<file path="src/rtl/nibble_serial_adder.sv">
// Digit-serial WIDTH-bit adder/subtractor. A single 4-bit carry-lookahead slice is reused for
// WIDTH/4 cycles, with the carry held in a register between nibbles.
module nibble_serial_adder #(
  parameter int unsigned WIDTH = 16
) (
  input  logic             clk,
  input  logic             rst,
  input  logic             in_valid,
  output logic             in_ready,
  input  logic [WIDTH-1:0] a,
  input  logic [WIDTH-1:0] b,
  input  logic             cin,
  input  logic             sub,
  output logic             out_valid,
  input  logic             out_ready,
  output logic [WIDTH-1:0] sum,
  output logic             cout,
  output logic             overflow
);

  localparam int unsigned N    = WIDTH / 4;
  localparam int unsigned CntW = (N > 1) ? $clog2(N) : 1;
  localparam logic [CntW-1:0] LastCnt = CntW'(N - 1);

  typedef enum logic [1:0] {StIdle, StBusy, StDone} state_e;

  state_e           state_q;
  logic [WIDTH-1:0] a_q, b_q, sum_q;
  logic             carry_q;
  logic [CntW-1:0]  cnt_q;
  logic             a_msb_q, b_msb_q;
  logic             ovf_q, valid_q;

  logic [WIDTH-1:0] b_eff;
  logic [3:0]       g, p, sl_sum;
  logic [4:0]       c;
  logic [WIDTH+3:0] sum_cat;

  assign b_eff = sub ? ~b : b;

  // Carry-lookahead slice: every carry is a flat function of g, p and the registered carry.
  always_comb begin
    g    = a_q[3:0] & b_q[3:0];
    p    = a_q[3:0] ^ b_q[3:0];
    c[0] = carry_q;
    c[1] = g[0] | (p[0] & c[0]);
    c[2] = g[1] | (p[1] & g[0]) | (p[1] & p[0] & c[0]);
    c[3] = g[2] | (p[2] & g[1]) | (p[2] & p[1] & g[0]) | (p[2] & p[1] & p[0] & c[0]);
    c[4] = g[3] | (p[3] & g[2]) | (p[3] & p[2] & g[1]) | (p[3] & p[2] & p[1] & g[0])
         | (p[3] & p[2] & p[1] & p[0] & c[0]);
    sl_sum = p ^ c[3:0];
  end

  // New nibble enters at the top; the concatenation keeps this valid for WIDTH=4 too.
  assign sum_cat = {sl_sum, sum_q};

  always_ff @(posedge clk or posedge rst) begin
    if (rst) begin
      state_q <= StIdle;
      a_q     <= '0;
      b_q     <= '0;
      sum_q   <= '0;
      carry_q <= 1'b0;
      cnt_q   <= '0;
      a_msb_q <= 1'b0;
      b_msb_q <= 1'b0;
      ovf_q   <= 1'b0;
      valid_q <= 1'b0;
    end else begin
      case (state_q)
        StIdle: begin
          if (in_valid) begin
            a_q     <= a;
            b_q     <= b_eff;
            carry_q <= sub ? 1'b1 : cin;
            a_msb_q <= a[WIDTH-1];
            b_msb_q <= b_eff[WIDTH-1];
            cnt_q   <= '0;
            state_q <= StBusy;
          end
        end
        StBusy: begin
          sum_q   <= sum_cat[WIDTH+3:4];
          a_q     <= a_q >> 4;
          b_q     <= b_q >> 4;
          carry_q <= c[4];
          cnt_q   <= cnt_q + 1'b1;
          if (cnt_q == LastCnt) begin
            state_q <= StDone;
            valid_q <= 1'b1;
            ovf_q   <= (a_msb_q == b_msb_q) && (sl_sum[3] != a_msb_q);
          end
        end
        StDone: begin
          if (out_ready) begin
            valid_q <= 1'b0;
            state_q <= StIdle;
          end
        end
        default: state_q <= StIdle;
      endcase
    end
  end

  assign in_ready  = (state_q == StIdle);
  assign out_valid = valid_q;
  assign sum       = sum_q;
  assign cout      = carry_q;
  assign overflow  = ovf_q;

endmodule
</file>
<file path="config.mk">
export PLATFORM = asap7
export DESIGN_NAME = nibble_serial_adder
export DESIGN_NICKNAME = d
export VERILOG_FILES = /design/src/rtl/nibble_serial_adder.sv
export SDC_FILE = /design/constraint.sdc
export NUM_CORES = 1
export LEC_CHECK = 0
export BUFFER_PORTS_ARGS = -buffer_cell BUFx2_ASAP7_75t_R
export CAP_MARGIN = 30
export CORE_ASPECT_RATIO = 0.8
export CORE_MARGIN = 0.5
export CORE_UTILIZATION = 57
export CORNER = TC
export DETAILED_ROUTE_END_ITERATION = 16
export PLACE_DENSITY = 0.88
export REMOVE_ABC_BUFFERS = 1
export SYNTH_ARGS = -nofsm -noshare
export SYNTH_HDL_FRONTEND = slang
export SYNTH_SLANG_ARGS = --single-unit
</file>
<file path="constraint.sdc">
# times in ps, capacitances in fF
create_clock -name clk -period 275 [get_ports clk]
set_input_delay 41.25 -clock clk [delete_from_list [all_inputs] [get_ports clk]]
set_output_delay 41.25 -clock clk [all_outputs]
set_load 1 [all_outputs]
</file>
<file path="asap7_excerpts/config.mk">
# Some lines of asap7/config.mk
# A value set with ?= is a default, which the design's own settings replace.
export DONT_USE_CELLS          = *x1p*_ASAP7* *xp*_ASAP7*
export DONT_USE_CELLS          += SDF* ICG*
export MIN_ROUTING_LAYER       ?= M2
export MIN_CLK_ROUTING_LAYER   ?= M4
export MAX_ROUTING_LAYER       ?= M7
</file>
<file path="asap7_excerpts/tech.lef">
# Some lines of asap7/lef/asap7_tech_1x_201209.lef
LAYER M1
  TYPE ROUTING ;
  DIRECTION VERTICAL ;
  PITCH 0.036 ;
  WIDTH 0.018 ;
END M1
LAYER M2
  TYPE ROUTING ;
  DIRECTION HORIZONTAL ;
  WIDTH 0.018 ;
  PITCH 0.045 0.036 ;
END M2
LAYER M3
  TYPE ROUTING ;
  DIRECTION VERTICAL ;
  PITCH 0.036 ;
  WIDTH 0.018 ;
END M3
LAYER M4
  TYPE ROUTING ;
  DIRECTION HORIZONTAL ;
  PITCH 0.048 ;
  WIDTH 0.024 ;
END M4
LAYER M5
  TYPE ROUTING ;
  DIRECTION VERTICAL ;
  PITCH 0.048 ;
  WIDTH 0.024 ;
END M5
LAYER M6
  TYPE ROUTING ;
  DIRECTION HORIZONTAL ;
  PITCH 0.064 ;
  WIDTH 0.032 ;
END M6
LAYER M7
  TYPE ROUTING ;
  DIRECTION VERTICAL ;
  PITCH 0.064 ;
  WIDTH 0.032 ;
  TYPE ROUTING ;
  DIRECTION VERTICAL ;
END M7
# Some lines of asap7/lef/asap7sc7p5t_28_R_1x_220121a.lef
SITE asap7sc7p5t
  CLASS CORE ;
  SIZE 0.054 BY 0.270 ;
END asap7sc7p5t
</file>
<file path="asap7_excerpts/setRC.tcl">
# Some lines of asap7/setRC.tcl
# Resistance in kohm and capacitance in fF, per um of wire. Final timing uses extracted values instead.
set_layer_rc -layer M2 -resistance 4.62311E-02 -capacitance 1.84542E-01
set_layer_rc -layer M3 -resistance 3.63251E-02 -capacitance 1.53955E-01
set_layer_rc -layer M4 -resistance 2.03083E-02 -capacitance 1.89434E-01
set_layer_rc -layer M5 -resistance 1.93005E-02 -capacitance 1.71593E-01
set_layer_rc -layer M6 -resistance 1.18619E-02 -capacitance 1.76146E-01
set_layer_rc -layer M7 -resistance 1.25311E-02 -capacitance 1.47030E-01
set_wire_rc -signal -resistance 3.23151E-02 -capacitance 1.73323E-01
set_wire_rc -clock -resistance 5.13971E-02 -capacitance 1.44549E-01
</file>
<file path="asap7_excerpts/cells.lib">
/* An excerpt, not the whole library; the values are those that the flow read. Cells: for some kinds
   of gate, the type with the most instances after synthesis of the first run. It also covers part
   of the worst setup path after layout of the first run. Delay tables are given for some arcs of
   that path, cut to the rows and columns near its slews and loads. Of an arc's conditions, only
   those that set its delay on the path are kept. All files have the units and conditions of the
   first. Other cells, attributes and tables are omitted. */
/* asap7/lib/NLDM/asap7sc7p5t_AO_RVT_TT_nldm_211120.lib.gz */
library (asap7sc7p5t_AO_RVT_TT_nldm_211120) {
  delay_model : table_lookup;
  capacitive_load_unit (1,ff);
  leakage_power_unit : "1pW";
  time_unit : "1ps";
  voltage_unit : "1V";
  input_threshold_pct_fall : 50;
  input_threshold_pct_rise : 50;
  nom_temperature : 25;
  nom_voltage : 0.7;
  output_threshold_pct_fall : 50;
  output_threshold_pct_rise : 50;
  slew_lower_threshold_pct_fall : 10;
  slew_lower_threshold_pct_rise : 10;
  slew_upper_threshold_pct_fall : 90;
  slew_upper_threshold_pct_rise : 90;
  operating_conditions (PVT_0P7V_25C) {
    process : 1;
    temperature : 25;
    voltage : 0.7;
  }
  lu_table_template (delay_template_7x7_x1) {
    variable_1 : input_net_transition;
    variable_2 : total_output_net_capacitance;
  }
  cell (AO21x1_ASAP7_75t_R) {
    area : 0.08748;
    pin (Y) {
      direction : output;
      function : "(A1 * A2) + (B)";
      timing () {
        related_pin : "B";
        timing_sense : positive_unate;
        timing_type : combinational;
        when : "(!A1 * A2)";
        cell_rise (delay_template_7x7_x1) {
          index_1 ("10, 20");
          index_2 ("0.72, 1.44, 2.88");
          values ( \
            "15.5146, 18.6053, 24.4576", \
            "18.483, 21.5831, 27.4473" \
          );
        }
      }
    }
    pin (A1) {
      direction : input;
      capacitance : 0.556025;
      rise_capacitance : 0.556025;
      fall_capacitance : 0.547479;
    }
    pin (A2) {
      direction : input;
      capacitance : 0.57002;
      rise_capacitance : 0.57002;
      fall_capacitance : 0.56961;
    }
    pin (B) {
      direction : input;
      capacitance : 0.570737;
      rise_capacitance : 0.56451;
      fall_capacitance : 0.570737;
    }
  }
}
/* asap7/lib/NLDM/asap7sc7p5t_INVBUF_RVT_TT_nldm_220122.lib.gz */
library (asap7sc7p5t_INVBUF_RVT_TT_nldm_211120) {
  lu_table_template (delay_template_7x7_x1) {
    variable_1 : input_net_transition;
    variable_2 : total_output_net_capacitance;
  }
  cell (INVx1_ASAP7_75t_R) {
    area : 0.04374;
    leakage_power () {
      value : 51.1588;
    }
    pin (Y) {
      direction : output;
      function : "!A";
      timing () {
        related_pin : "A";
        timing_sense : negative_unate;
        timing_type : combinational;
        cell_rise (delay_template_7x7_x1) {
          index_1 ("20, 40");
          index_2 ("1.44, 2.88");
          values ( \
            "15.2686, 21.1646", \
            "20.6986, 28.2361" \
          );
        }
      }
    }
    pin (A) {
      direction : input;
      capacitance : 0.619928;
      rise_capacitance : 0.619928;
      fall_capacitance : 0.619647;
    }
  }
}
/* asap7/lib/NLDM/asap7sc7p5t_SEQ_RVT_TT_nldm_220123.lib */
library (asap7sc7p5t_SEQ_RVT_TT_nldm_220123) {
  lu_table_template (delay_template_7x7) {
    variable_1 : input_net_transition;
    variable_2 : total_output_net_capacitance;
  }
  cell (DFFASRHQNx1_ASAP7_75t_R) {
    area : 0.37908;
    leakage_power () {
      value : 288.555;
    }
    pin (QN) {
      direction : output;
      function : "IQN";
      timing () {
        related_pin : "CLK";
        timing_sense : non_unate;
        timing_type : rising_edge;
        cell_fall (delay_template_7x7) {
          index_1 ("20, 40");
          index_2 ("0.72, 1.44");
          values ( \
            "57.3852, 63.2169", \
            "63.0432, 68.8819" \
          );
        }
      }
    }
    pin (CLK) {
      direction : input;
      capacitance : 0.462899;
      rise_capacitance : 0.462899;
      fall_capacitance : 0.461096;
    }
    pin (D) {
      direction : input;
      capacitance : 0.561679;
      rise_capacitance : 0.561679;
      fall_capacitance : 0.558755;
    }
    pin (RESETN) {
      direction : input;
      capacitance : 0.73979;
      rise_capacitance : 0.73979;
      fall_capacitance : 0.737324;
    }
    pin (SETN) {
      direction : input;
      capacitance : 1.07945;
      rise_capacitance : 1.07724;
      fall_capacitance : 1.07945;
    }
    ff (IQN,IQNN) {
      clear : "!SETN";
      clocked_on : "CLK";
      next_state : "!D";
      preset : "!RESETN";
    }
  }
}
/* asap7/lib/NLDM/asap7sc7p5t_SIMPLE_RVT_TT_nldm_211120.lib.gz */
library (asap7sc7p5t_SIMPLE_RVT_TT_nldm_211120) {
  lu_table_template (delay_template_7x7_x1) {
    variable_1 : input_net_transition;
    variable_2 : total_output_net_capacitance;
  }
  cell (AND2x2_ASAP7_75t_R) {
    area : 0.08748;
    pin (Y) {
      direction : output;
      function : "(A * B)";
      timing () {
        related_pin : "B";
        timing_sense : positive_unate;
        timing_type : combinational;
        cell_rise (delay_template_7x7_x1) {
          index_1 ("5, 10, 20");
          index_2 ("1.44, 2.88");
          values ( \
            "19.3874, 22.9997", \
            "21.042, 24.6474", \
            "24.0901, 27.6689" \
          );
        }
      }
    }
    pin (A) {
      direction : input;
      capacitance : 0.483326;
      rise_capacitance : 0.483326;
      fall_capacitance : 0.470103;
    }
    pin (B) {
      direction : input;
      capacitance : 0.526322;
      rise_capacitance : 0.526025;
      fall_capacitance : 0.526322;
    }
  }
  cell (FAx1_ASAP7_75t_R) {
    area : 0.20412;
    pin (CON) {
      direction : output;
      function : "(!A * !B) + (!A * !CI) + (!B * !CI)";
      timing () {
        related_pin : "CI";
        timing_sense : negative_unate;
        timing_type : combinational;
        when : "(!A * B)";
        cell_rise (delay_template_7x7_x1) {
          index_1 ("40, 80");
          index_2 ("0.72, 1.44");
          values ( \
            "29.4827, 35.5839", \
            "38.4409, 46.6601" \
          );
        }
      }
    }
    pin (SN) {
      direction : output;
      function : "(A * B * !CI) + (A * !B * CI) + (!A * B * CI) + (!A * !B * !CI)";
    }
    pin (A) {
      direction : input;
      capacitance : 1.82696;
      rise_capacitance : 1.82329;
      fall_capacitance : 1.82696;
    }
    pin (B) {
      direction : input;
      capacitance : 1.99671;
      rise_capacitance : 1.99586;
      fall_capacitance : 1.99671;
    }
    pin (CI) {
      direction : input;
      capacitance : 1.49446;
      rise_capacitance : 1.4923;
      fall_capacitance : 1.49446;
    }
  }
  cell (OR3x1_ASAP7_75t_R) {
    area : 0.08748;
    leakage_power () {
      value : 98.7865;
    }
    pin (Y) {
      direction : output;
      function : "(A) + (B) + (C)";
    }
    pin (A) {
      direction : input;
      capacitance : 0.591509;
      rise_capacitance : 0.591509;
      fall_capacitance : 0.589412;
    }
    pin (B) {
      direction : input;
      capacitance : 0.553062;
      rise_capacitance : 0.541743;
      fall_capacitance : 0.553062;
    }
    pin (C) {
      direction : input;
      capacitance : 0.553348;
      rise_capacitance : 0.540973;
      fall_capacitance : 0.553348;
    }
  }
  cell (XNOR2x2_ASAP7_75t_R) {
    area : 0.16038;
    pin (Y) {
      direction : output;
      function : "(A * B) + (!A * !B)";
      timing () {
        related_pin : "B";
        timing_sense : negative_unate;
        timing_type : combinational;
        when : "!A";
        cell_rise (delay_template_7x7_x1) {
          index_1 ("5, 10, 20");
          index_2 ("1.44, 2.88");
          values ( \
            "28.2009, 31.5034", \
            "29.7374, 33.0178", \
            "32.7222, 36.0274" \
          );
        }
      }
    }
    pin (A) {
      direction : input;
      capacitance : 0.972655;
      rise_capacitance : 0.968393;
      fall_capacitance : 0.972655;
    }
    pin (B) {
      direction : input;
      capacitance : 0.940348;
      rise_capacitance : 0.940348;
      fall_capacitance : 0.83577;
    }
  }
}
</file>
Yosys cells after proc, flatten, opt, wreduce, memory -nomap -nowiden
Cells that the tools add are included.
W data, S select, Z words.

word-level totals
  memory bits (writable) = 0
  ROM bits = 0
  latch bits = 0
  memories = 0
  flip-flop bits (word level) = 57
  word-level logic and storage cells = 75

cells by class
  multiplexer cells = 17
  equal/unequal tests = 8
  $add $sub $neg = 1
  $mul = 0
  shifts and indexed selects = 0
  reductions and logical operators = 9
  magnitude comparators = 0
  bitwise operators = 30
  divide/modulo/power cells = 0

operator list
  cell                   number
  $pmux W16 S2           2
  $mux W16               3
  $and A1 B1 Y1          16
  $not A16 Y16           1
  $or A1 B1 Y1           10
  $mux W2                4
  $xor A4 B4 Y4          2
  $ne A2 B2 Y1 const B   3
  $pmux W2 S3            1
  $reduce_and A2 Y1      3
  $reduce_and A3 Y1      2
  $and A4 B4 Y4          1
  $eq A2 B2 Y1 const B   2
  $mux W1                4
  $pmux W1 S2            2
  $pmux W2 S2            1
  $reduce_bool A2 Y1     2
  $add A2 B1 Y2 const B  1
  $eq A2 B1 Y1 const B   1
  $logic_not A2 Y1       1
  $eq A1 B1 Y1           1
  $logic_and A1 B1 Y1    1
  $ne A1 B1 Y1           1

Depth between registers and ports, before layout
Gate-level depths: netlist of the first run.

  word-level depth = 8
  mapped depth = 7

Worst setup path after synthesis of the first run
Ideal clock, no wire load.

  kind = register to register
  from = register a_q[0]
  to = register sum_q[14], in the netlist sum[14]
  clock period less this slack = 264.8 ps
  data arrival time = 245.7 ps
  path slack = 10.2 ps
  setup time = 19.1 ps
  cell stages (with the launch flop) = 8
  path buffers = 0
  path through = DFFASRHQNx1 -> INVx1 -> FAx1 -> FAx1 -> XNOR2x2 -> XNOR2x2 -> AND2x2 -> AO21x1

on the way
  cells in the longest elaborated chain, start to end = 5
  elaborated cells on any way between the ends = 8
  those cells by class = 8 x bitwise

RTL lines
  item                                            RTL line  RTL
  start: declaration                              28        logic [WIDTH-1:0] a_q, b_q, sum_q;
  start signal: assignment                        84        a_q <= a_q >> 4;
  $and A4 B4 Y4 or $xor A4 B4 Y4 (tied branches)  43, 44
  $and A1 B1 Y1                                   47        c[2] = g[1] | (p[1] & g[0]) | (p[1] & p[0] & c[0]);
  $or A1 B1 Y1 or $and A1 B1 Y1 (tied branches)   47
  $or A1 B1 Y1 (*)                                47
  $xor A4 B4 Y4 (*)                               51        sl_sum = p ^ c[3:0];
  end signal: assignment                          83        sum_q <= sum_cat[WIDTH+3:4];
  end: declaration                                28

Mark *: on every way between the ends. The rest lies on a longest branch, timed or not.
A chain may end at the register's enable or synchronous reset.

Worst setup path in the final report of the first run
Same ends and word-level chain as after synthesis.

The excerpt's cells in the synthesized netlist of the first run
cells by type
  library cell                   number  area of all instances (um^2)
  DFFASRHQNx1                    57      21.608
  INVx1                          41      1.793
  OR3x1                          27      2.362
  XNOR2x2                        17      2.726
  AND2x2                         7       0.612
  AO21x1                         4       0.350
  FAx1                           2       0.408
  types not in the excerpt (25)  127     14.478
  all cells                      282     44.338

Slew, load and delay along the final worst setup path of the first run
Loads are pin plus wire capacitance. Wire resistance can move a delay away from a plain table lookup.

launch
  kind = register to register
  launch clock arrival = 59.1 ps

arcs
  library cell  pins     edge in and out  wire delay to the input (ps)  input slew (ps)  load capacitance (fF)  cell delay (ps)  output arrival (ps)
  DFFASRHQNx1   CLK->QN  rise->fall       0.0                           25.7             1.42                   64.6             123.7
  INVx1         A->Y     fall->rise       0.1                           27.4             1.93                   19.4             143.2
  FAx1          A->CON   rise->fall       0.2                           23.9             2.74                   31.4             174.7
  FAx1          CI->CON  fall->rise       0.3                           48.0             1.09                   34.6             209.7
  XNOR2x2       B->Y     rise->fall       0.1                           46.6             0.89                   41.7             251.4
  XNOR2x2       B->Y     fall->rise       0.1                           10.5             0.54                   27.8             279.3
  AND2x2        B->Y     rise->rise       0.0                           9.3              0.61                   18.7             298.1
  AO21x1        B->Y     rise->rise       0.0                           10.2             0.73                   15.6             313.7

end of the path
  data arrival time = 313.7 ps
  data required time = 318.5 ps
  path slack = 4.8 ps

==> results of run 1 <==
## worst max-delay path by stage
stage                    to  slack (ps)
detailed placement  sum[14]           6
floorplan            a_q[0]         -88
global placement    sum[14]          12
global route        sum[14]        0.02
finish              sum[14]           5
CTS                 sum[14]           1
## logic make-up after synthesis
kind of cell / Yosys count / share of synthesized area [%]
xor+xnor: 19 / 6.87
flops: 57 / 48.7
other cells: 1 / 0.0987
compound gates: 87 / 24.0
simple gates: 50 / 10.1
fa+ha+maj: 4 / 1.51
buf+inv: 64 / 8.68
## stage by stage
step	std cells	power, mW	setup TNS (ps)	cell area, µm²	hold slack (ps)
finish	469	1.40	0	54.3	5.93
global placement	443	1.20	0	51.9	55.6
detailed placement	443	1.21	0	51.9	56.5
global route	469	1.45	0	54.3	0.166
floorplan	317	1.06	-2732	44.9	50.5
CTS	467	1.40	0	54.1	3.88
## final cells by class
cell class                 instances  area, µm²
inverter                          43       1.95
timing repair buffer              78       6.05
clock buffer                      15       1.53
clock inverter                     1     0.0729
tie                               57       2.49
tap                               58       1.69
fill                             379       22.2
sequential                        57       21.6
multi-input combinational        160       18.9
## worst reg2reg max path, stage by stage (launching register included)
cell and delay (ps):
DFFASRHQNx1 65, INVx1 20, FAx1 32, FAx1 35, XNOR2x2 42, XNOR2x2 28
AND2x2 19, AO21x1 16
## power by group through the flow
stage	logic [mW]	clock network (mW)	registers, mW
final	0.747	0.178	0.472
after global routing	0.779	0.188	0.478
after CTS	0.744	0.180	0.472
after detailed placement	0.731	0	0.484
after global placement	0.719	0	0.480
after floorplan	0.568	0	0.491
## Yosys cell counts (all sizes together) (2+ instances only)
library cell  number  area [µm²]
AND2               7       0.612
AND3               3       0.262
AO21               4       0.350
AO22               2       0.262
AO32               5       0.583
AOI21             13        1.52
BUF               21        1.91
DFFASRHQN         57        21.6
FA                 2       0.408
INV               43        1.94
MAJ                2       0.262
NAND2              7       0.612
OA21              18        1.84
OA211             14        1.63
OA22              11        1.60
OAI21              3       0.350
OAI22             15        2.19
OR2                3       0.262
OR3               27        2.36
XNOR2             17        2.73
XOR2               2       0.321
## sequential cells by signal, indices dropped and copies added, names as in the netlist
| name | cells |
|---|---|
| b_q | 16 |
| cnt_q | 2 |
| a_msb_q | 1 |
| a_q | 16 |
| b_msb_q | 1 |
| overflow | 1 |
| state_q | 2 |
| sum | 16 |
| out_valid | 1 |
| cout | 1 |
## repair_timing
item / 4_1_cts / 5_1_grt
setup buffers: 2 / 0
hold buffers: 6 / 2
resized for setup: 0 / 1
endpoints found under the setup margin: 1 / 2
endpoints found under the hold margin: 20 / 2
pin swaps: 0 / 1
## layer usage
layer  track usage, %  up-vias
M7                  0        -
M6                  0        0
M5               2.85        0
M4               3.73       25
M3               20.4      225
M2               24.5     1727
M1                  -     1150
## layout by cell type, fill, tap and decap left out
cell	n
NOR3x1	1
MAJx2	2
OA21x2	18
OA22x2	11
AOI21x1	13
AND4x1	1
TIEHIx1	57
BUFx10	1
INVx1	40
INVx4	1
INVx3	1
OR2x2	3
XNOR2x2	17
XOR2x2	2
DFFASRHQNx1	57
AND3x1	3
AO32x1	5
AO221x1	1
OA211x2	14
AO21x1	4
OR3x1	27
OAI21x1	3
BUFx3	10
OAI22x1	15
NAND2x1	7
BUFx2	76
AND2x2	6
FAx1	2
OR4x1	1
INVx2	2
AOI211x1	1
BUFx8	3
AND2x4	1
BUFx6f	3
AO22x1	2
==> qor.yml, run 1 <==
max_freq_mhz: 3700
finish.utilization_pct: 70.9
clockPowerShare_pct: 12.8
dp_hpwl_um: 554
vdd_drop_max_v: 0.00870
cts_tree: "done"
clk_pin_slew_worst_paths_ps: 28
rrSetupSlack_ps: 5
r2r_start: "a_q[0]"
power.switching_mw: 0.522
skew_ps: 5.74
design.die.area_um2: 96.5
dominantRegCellSynth: "DFFASRHQNx1"
routed-wl-m4_um: 85
ant_nets: 0
switching_share_pct: 37.3
die-width_um: 10.9
via_per_inst: 6.67
vias: 3127
worst_ep_arrival_time_ps: 314
postSynthCellCount: 282
post-route-period-util_pct: 98.3
cts_max_path_buffers: 2
seqPwrFrac_pct: 33.8
clock_latency_ps: 62
path_delay_family: "XOR/XNOR gates"
setup_viol: 0
leakage_nw: 34.4
ys_seq_elements: 57
io_pins: 58
crit_path_end_kind: "flop"
cp_slowest_stage_delay_ps: 65
rsz0062_at_grt: "false"
wl_m2_um: 283
startpoint: "a_q[0]"
portBuffers: 57
syn_area_per_cell_um2: 0.157
n_antenna_cell: 0
intPower_mw: 0.876
grt_first_pass_wirelength_um: 1270
coreArea_um2: 76.5
min_path_type: "input pin to flop"
layout-drive-gt1-share_pct: 41.6
ys_seq_area_share_pct: 48.7
start_util_pct: 57.9
drc: 0
place.gp.congestion: 0.532
hold_viol: 0
min_to: "b_q[13]"
first_global_vias: 2811
area_growth_pct: 22.5
drtIter0Drc: 81
cp.depth: 7
first_pass_iters: 4
path_max_fanout: 2
cts_buffers: 9
critPathRequiredTime_ps: 319
power_density_mw_per_mm2: 25800
slew-limit-headroom_pct: 66.5
cpMaxStageDelayCell: "DFFASRHQNx1"
worst_pin_slew_ps: 107
async_flop_share_pct: 100
wirelength_um: 773
max_cap_violations: 0
hold_path_depth: 3
routed.top_layer: "M5"
cts.sinks: 57
htree_levels: 3
rows: 29
path_buf_inv: 1
netlist_area_um2: 44.3
root_buffer: "BUFx2"
criticalPathCategory: "flop to flop"
grt_max_degree: 35
nNetsFinal: 446
status: "finished, final reports clean"
power_frac_comb_pct: 53.4
drv_slew: 0
wire_per_inst_um: 1.65
reg2reg_to: "sum[14]"
m3_length_um: 391
path_cells: "INVx1, FAx1, FAx1, XNOR2x2, XNOR2x2, AND2x2, AO21x1"
overflow: 0
synth_warnings: 1
reg2reg_depth: 7
pre_cts_ws_ps: 5.73
fin_crit_ps: 270
die_y_um: 8.89
yosysUniqueCellTypes: 32
worst_slack_ps: 4.78
cp-start-kind: "flop"
gr-usage-all-layers_pct: 10.5
worstHoldStart: "b[13]"
Power figures use the tool's default switching activity.
==> inputs of run 2 (changes only) <==
Clock period 275 ps to 254 ps, I/O delays scaled along.
==> qor.yml, run 2 (synthesis gave the netlist of run 1 again) <==
status: "complete, but fails checks"
violations: "negative setup slack"
htree_levels: 3  # unchanged
power.switching_mw: 0.580  # +11%
vias: 3182  # +1.8%
critPathRequiredTime_ps: 311  # -7 ps
setup_viol: 4  # +4
root_buffer: "BUFx2"
reg2reg_to: "overflow"
wire_per_inst_um: 1.75  # +6.3%
total_power_mw: 1.56  # +11%
finish.utilization_pct: 72.2  # +1.3 points
via_per_inst: 6.64  # -0.37%
seqPwrFrac_pct: 32.9  # -0.9 points
wl_m2_um: 277  # -2.1%
min_path_type: "input pin to flop"
drc: 0  # unchanged
criticalPathCategory: "flop to flop"
place.gp.congestion: 0.549  # +3.2%
first_global_vias: 2896  # +3.0%
slew-limit-headroom_pct: 65.2  # -1.4 points
power_density_mw_per_mm2: 28200  # +9.5%
power_frac_comb_pct: 54.7  # +1.3 points
nNetsFinal: 457  # +2.5%
worstHoldStart: "a[6]"
drtIter0Drc: 69  # -15%
gr-usage-all-layers_pct: 11.2  # +0.71 points
path_delay_family: "compound AO/OA/AOI/OAI gates"
max_freq_mhz: 3700  # -0.14%
ant_nets: 0  # unchanged
post-route-period-util_pct: 107  # +8.3 points
leakage_nw: 35.9  # +4.2%
cts_max_path_buffers: 2  # unchanged
n_antenna_cell: 0  # unchanged
switching_share_pct: 37.2  # -0.14 points
die_y_um: 8.89  # unchanged
cts_buffers: 9  # unchanged
dp_hpwl_um: 582  # +5.1%
io_pins: 58  # unchanged
intPower_mw: 0.979  # +12%
layout-drive-gt1-share_pct: 43.2  # +1.6 points
startpoint: "a_q[0]"
clock_latency_ps: 62  # about the same
cp_slowest_stage_delay_ps: 65  # about the same
overflow: 0  # unchanged
area_growth_pct: 24.7
m3_length_um: 445  # +14%
hold_slack_ps: 10.5  # +4.62 ps
cts_tree: "done"
start_util_pct: 57.9  # unchanged
worst_ep_arrival_time_ps: 328  # +14 ps
cp-start-kind: "flop"
cpMaxStageDelayCell: "DFFASRHQNx1"
cts.sinks: 57  # unchanged
grt_max_degree: 58  # +66%
reg2reg_depth: 7  # unchanged
path_cells: "INVx1, FAx1, BUFx3, MAJx2, OA211x2, OR2x2, AO221x1"
clk_pin_slew_worst_paths_ps: 30  # about the same
layout_commonest_cell: "BUFx2"
hold_path_depth: 4  # +1
crit_path_end_kind: "flop"
min_to: "a_q[6]"
grt_first_pass_wirelength_um: 1350  # +6.0%
fillers: 375  # -1.1%
path_buf_inv: 2  # +1
vdd_drop_max_v: 0.0100  # +15%
rrSetupSlack_ps: -17  # -21 ps
hold_viol: 0  # unchanged
worst_pin_slew_ps: 112  # +4.44 ps
rsz0062_at_grt: "true"
routed-wl-m4_um: 101  # +19%
die-width_um: 10.9  # unchanged
wirelength_um: 839  # +8.5%
first_pass_iters: 4  # unchanged
drv_slew: 0  # unchanged
skew_ps: 5.78  # +0.0469 ps
clockPowerShare_pct: 12.4  # -0.4 points
fin_crit_ps: 271  # +0.368 ps
worst_slack_ps: -16.6  # -21.4 ps
coreArea_um2: 76.5  # unchanged
r2r_start: "a_q[0]"
final_cell_mix: "BUFx2 (75), DFFASRHQNx1 (57), TIEHIx1 (57)"
path_max_fanout: 3  # +1
portBuffers: 57  # unchanged
design.die.area_um2: 96.5  # unchanged
max_cap_violations: 0  # unchanged
rows: 29  # unchanged
## run 2: through the flow
step | worst slack [ps] | area [µm²] | setup TNS, ps | std cells
global route | -25.1 | 55.3 | -77.3 | 479
finish | -16.6 | 55.3 | -41.3 | 479
CTS | -18.1 | 54.3 | -48.3 | 469
detailed placement | -17.7 | 52.0 | -17.7 | 445
floorplan | -109 | 44.9 | -3930 | 317
global placement | -8.54 | 52.0 | -8.54 | 445
## run 2: worst max-delay path by stage
stage | endpoint | cells after the start
2_1_floorplan | a_q[0] | 4
3_3_place_gp | sum[14] | 7
3_5_place_dp | sum[14] | 7
4_1_cts | sum[14] | 7
5_1_grt | sum[14] | 7
6_report | overflow | 7
## run 2: worst register-to-register path, stage by stage, from the launching register on
cell         delay (ps)
DFFASRHQNx1          65
INVx1                19
FAx1                 29
BUFx3                28
MAJx2                31
OA211x2              38
OR2x2                27
AO221x1              29
## run 2: cell type report
type	instances	area, µm²	area share, %
flip-flops and latches	57	21.6	39.1
multi-input cells	160	19.0	34.3
repair buffers	89	7.01	12.7
tie cells	57	2.49	4.51
inverters	43	1.97	3.56
well taps	58	1.69	3.06
clock buffers	14	1.49	2.69
clock inverters	1	0.0729	0.132
## run 2: layer usage
| metal | up-vias | track usage, % | part of all wire (%) |
|---|---|---|---|
| M5 | 0 | 2.23 | 1.8 |
| M6 | 0 | 0 | 0 |
| M7 | - | 0 | 0 |
| M4 | 30 | 4.43 | 12 |
| M3 | 227 | 23.1 | 53 |
| M2 | 1754 | 24.9 | 33 |
| M1 | 1171 | - | - |
## run 2: power groups by stage
stage          Combinational [mW]  Clock [mW]  Sequential, mW
3_5_place_dp                0.798           0           0.524
4_1_cts                     0.822       0.193           0.510
6_report                    0.853       0.194           0.512
2_1_floorplan               0.615           0           0.532
3_3_place_gp                0.781           0           0.520
5_1_grt                     0.891       0.202           0.517
## run 2: what timing repair did
action                                  4_1_cts  5_1_grt
pin swaps                                     6        6
setup buffers                                 4        6
hold endpoints to repair                      6       15
endpoints found under the setup margin        3        6
cloned                                        0        0
hold buffers                                  5        4
gates resized for setup                       1        4
==> inputs of run 3 (changes only) <==
Settings changed: BUFFER_PORTS_ARGS -buffer_cell BUFx2_ASAP7_75t_R to not set, CORE_ASPECT_RATIO 0.8 to 0.5, CORE_UTILIZATION 57 to 62, DONT_BUFFER_PORTS set to 1, PLACE_DENSITY 0.88 to 0.86.
==> qor.yml, run 3 (synthesis gave the netlist of run 1 again) <==
post-route-period-util_pct: 105  # -1.7 points
layout-drive-gt1-share_pct: 37.5  # -5.7 points
skew_ps: 3.71  # -2.07 ps
path_delay_family: "flip-flops"
start_util_pct: 62.8  # +4.9 points
cp.depth: 7  # unchanged
first_global_vias: 2767  # -4.5%
cts.sinks: 57  # unchanged
dp_hpwl_um: 553  # -5.0%
power_density_mw_per_mm2: 29200  # +3.7%
cpMaxStageDelayCell: "DFFASRHQNx1"
worst_pin_slew_ps: 131  # +20.0 ps
first_pass_iters: 3  # -1
portBuffers: 0  # -100%
cts_max_path_buffers: 2  # unchanged
root_buffer: "BUFx4"
drv_slew: 0  # unchanged
n_antenna_cell: 0  # unchanged
drtIter0Drc: 68  # -1.4%
place.gp.congestion: 0.570  # +3.8%
hold_slack_ps: 3.99  # -6.56 ps
leakage_nw: 33.3  # -7.2%
clk_pin_slew_worst_paths_ps: 20  # -9 ps
pre_cts_ws_ps: -12.8  # +4.95 ps
total_power_mw: 1.53  # -2.1%
max_freq_mhz: 3750  # +1.6%
hold_path_depth: 2  # -2
grt_first_pass_wirelength_um: 1280  # -5.3%
die-width_um: 13.0  # +19%
wirelength_um: 808  # -3.7%
worst_ep_arrival_time_ps: 321  # -7 ps
rsz0062_at_grt: "true"
gr-usage-all-layers_pct: 11.6  # +0.42 points
coreArea_um2: 70.6  # -7.8%
overflow: 0  # unchanged
drc: 0  # unchanged
path_cells: "INVx2, FAx1, BUFx3, MAJx2, OA211x2, OR2x2, AO221x1"
slew-limit-headroom_pct: 58.9  # -6.2 points
area_growth_pct: 17.7
cp_slowest_stage_delay_ps: 66  # about the same
die_y_um: 6.98  # -21%
setup_viol: 3  # -1
finish.utilization_pct: 73.9  # +1.7 points
fillers: 333  # -11%
vdd_drop_max_v: 0.0115  # +14%
wire_per_inst_um: 1.90  # +8.5%
final_cell_mix: "DFFASRHQNx1 (57), TIEHIx1 (57), INVx1 (38)"
final_area_um2: 52.2  # -5.6%
hold_viol: 0  # unchanged
place_area_um2: 47.3  # -9.0%
io_pins: 58  # unchanged
grt_max_degree: 31  # -47%
criticalPathCategory: "flop to flop"
ant_nets: 0  # unchanged
min_path_type: "input pin to flop"
critPathRequiredTime_ps: 309  # -3 ps
worst_slack_ps: -12.3  # +4.26 ps
status: "complete, but fails checks"
max_cap_violations: 0  # unchanged
vias: 3050  # -4.1%
clock_latency_ps: 62  # about the same
violations: "negative setup slack"
rows: 22  # -24%
nNetsFinal: 416  # -9.0%
cp-start-kind: "flop"
reg2reg_depth: 7  # unchanged
path_max_fanout: 3  # unchanged
cts_tree: "done"
fin_crit_ps: 266  # -4.26 ps
path_buf_inv: 2  # unchanged
via_per_inst: 7.18  # +8.0%
cts_buffers: 9  # unchanged
htree_levels: 3  # unchanged
crit_path_end_kind: "flop"
design.die.area_um2: 90.5  # -6.3%
==> run 3: cell types whose count changed in the layout (fill, tap and decap cells not counted), sizes merged <==
cell,change
BUF,-39
INV,-1
==> run 3: path summary, 6_finish.rpt <==
path	slack, ps	from	endpoint
worst max register to register	-12	a_q[0]	overflow
min in group asynchronous	16	rst	sum[10]
worst min register to register	56	b_q[11]	b_q[11]
worst min-delay path	4	in_valid	a_q[3]
max in group asynchronous	143	rst	b_q[13]
worst max-delay path	-12	a_q[0]	overflow
==> run 3: final cells by class <==
| cell class | count | area (µm²) | share of cell area [%] |
|---|---|---|---|
| inverter | 43 | 1.98 | 3.80 |
| timing repair buffer | 48 | 3.88 | 7.43 |
| sequential | 57 | 21.6 | 41.4 |
| clock buffer | 16 | 2.10 | 4.02 |
| multi-input combinational | 160 | 18.8 | 36.1 |
| tap | 44 | 1.28 | 2.46 |
| tie | 57 | 2.49 | 4.78 |
==> run 3: repair_timing <==
item / 4_1_cts / 5_1_grt
setup buffers: 3 / 0
setup endpoints to repair: 4 / 4
hold buffers: 30 / 4
pin swaps: 6 / 5
hold endpoints to repair: 49 / 4
gates resized for setup: 1 / 1
==> run 3: routing by layer <==
metal,wire length (µm),track usage [%],vias up
M6,0,0,0
M3,403,22.7,267
M7,0,0,-
M1,-,-,1090
M5,26,3.46,0
M2,265,25.7,1647
M4,113,5.41,46
==> run 3: where the power goes <==
group          internal, mW  switching [mW]
Clock                 0.152          0.0936
Combinational         0.387           0.376
Sequential            0.432          0.0857
Total                 0.971           0.555
==> run 3: stage by stage <==
stage,setup TNS [ps],std cells
finish,-26.2,425
global route,-55.7,425
CTS,-32.9,421
detailed placement,-13.8,372
global placement,-8.64,372
floorplan,-3930,317
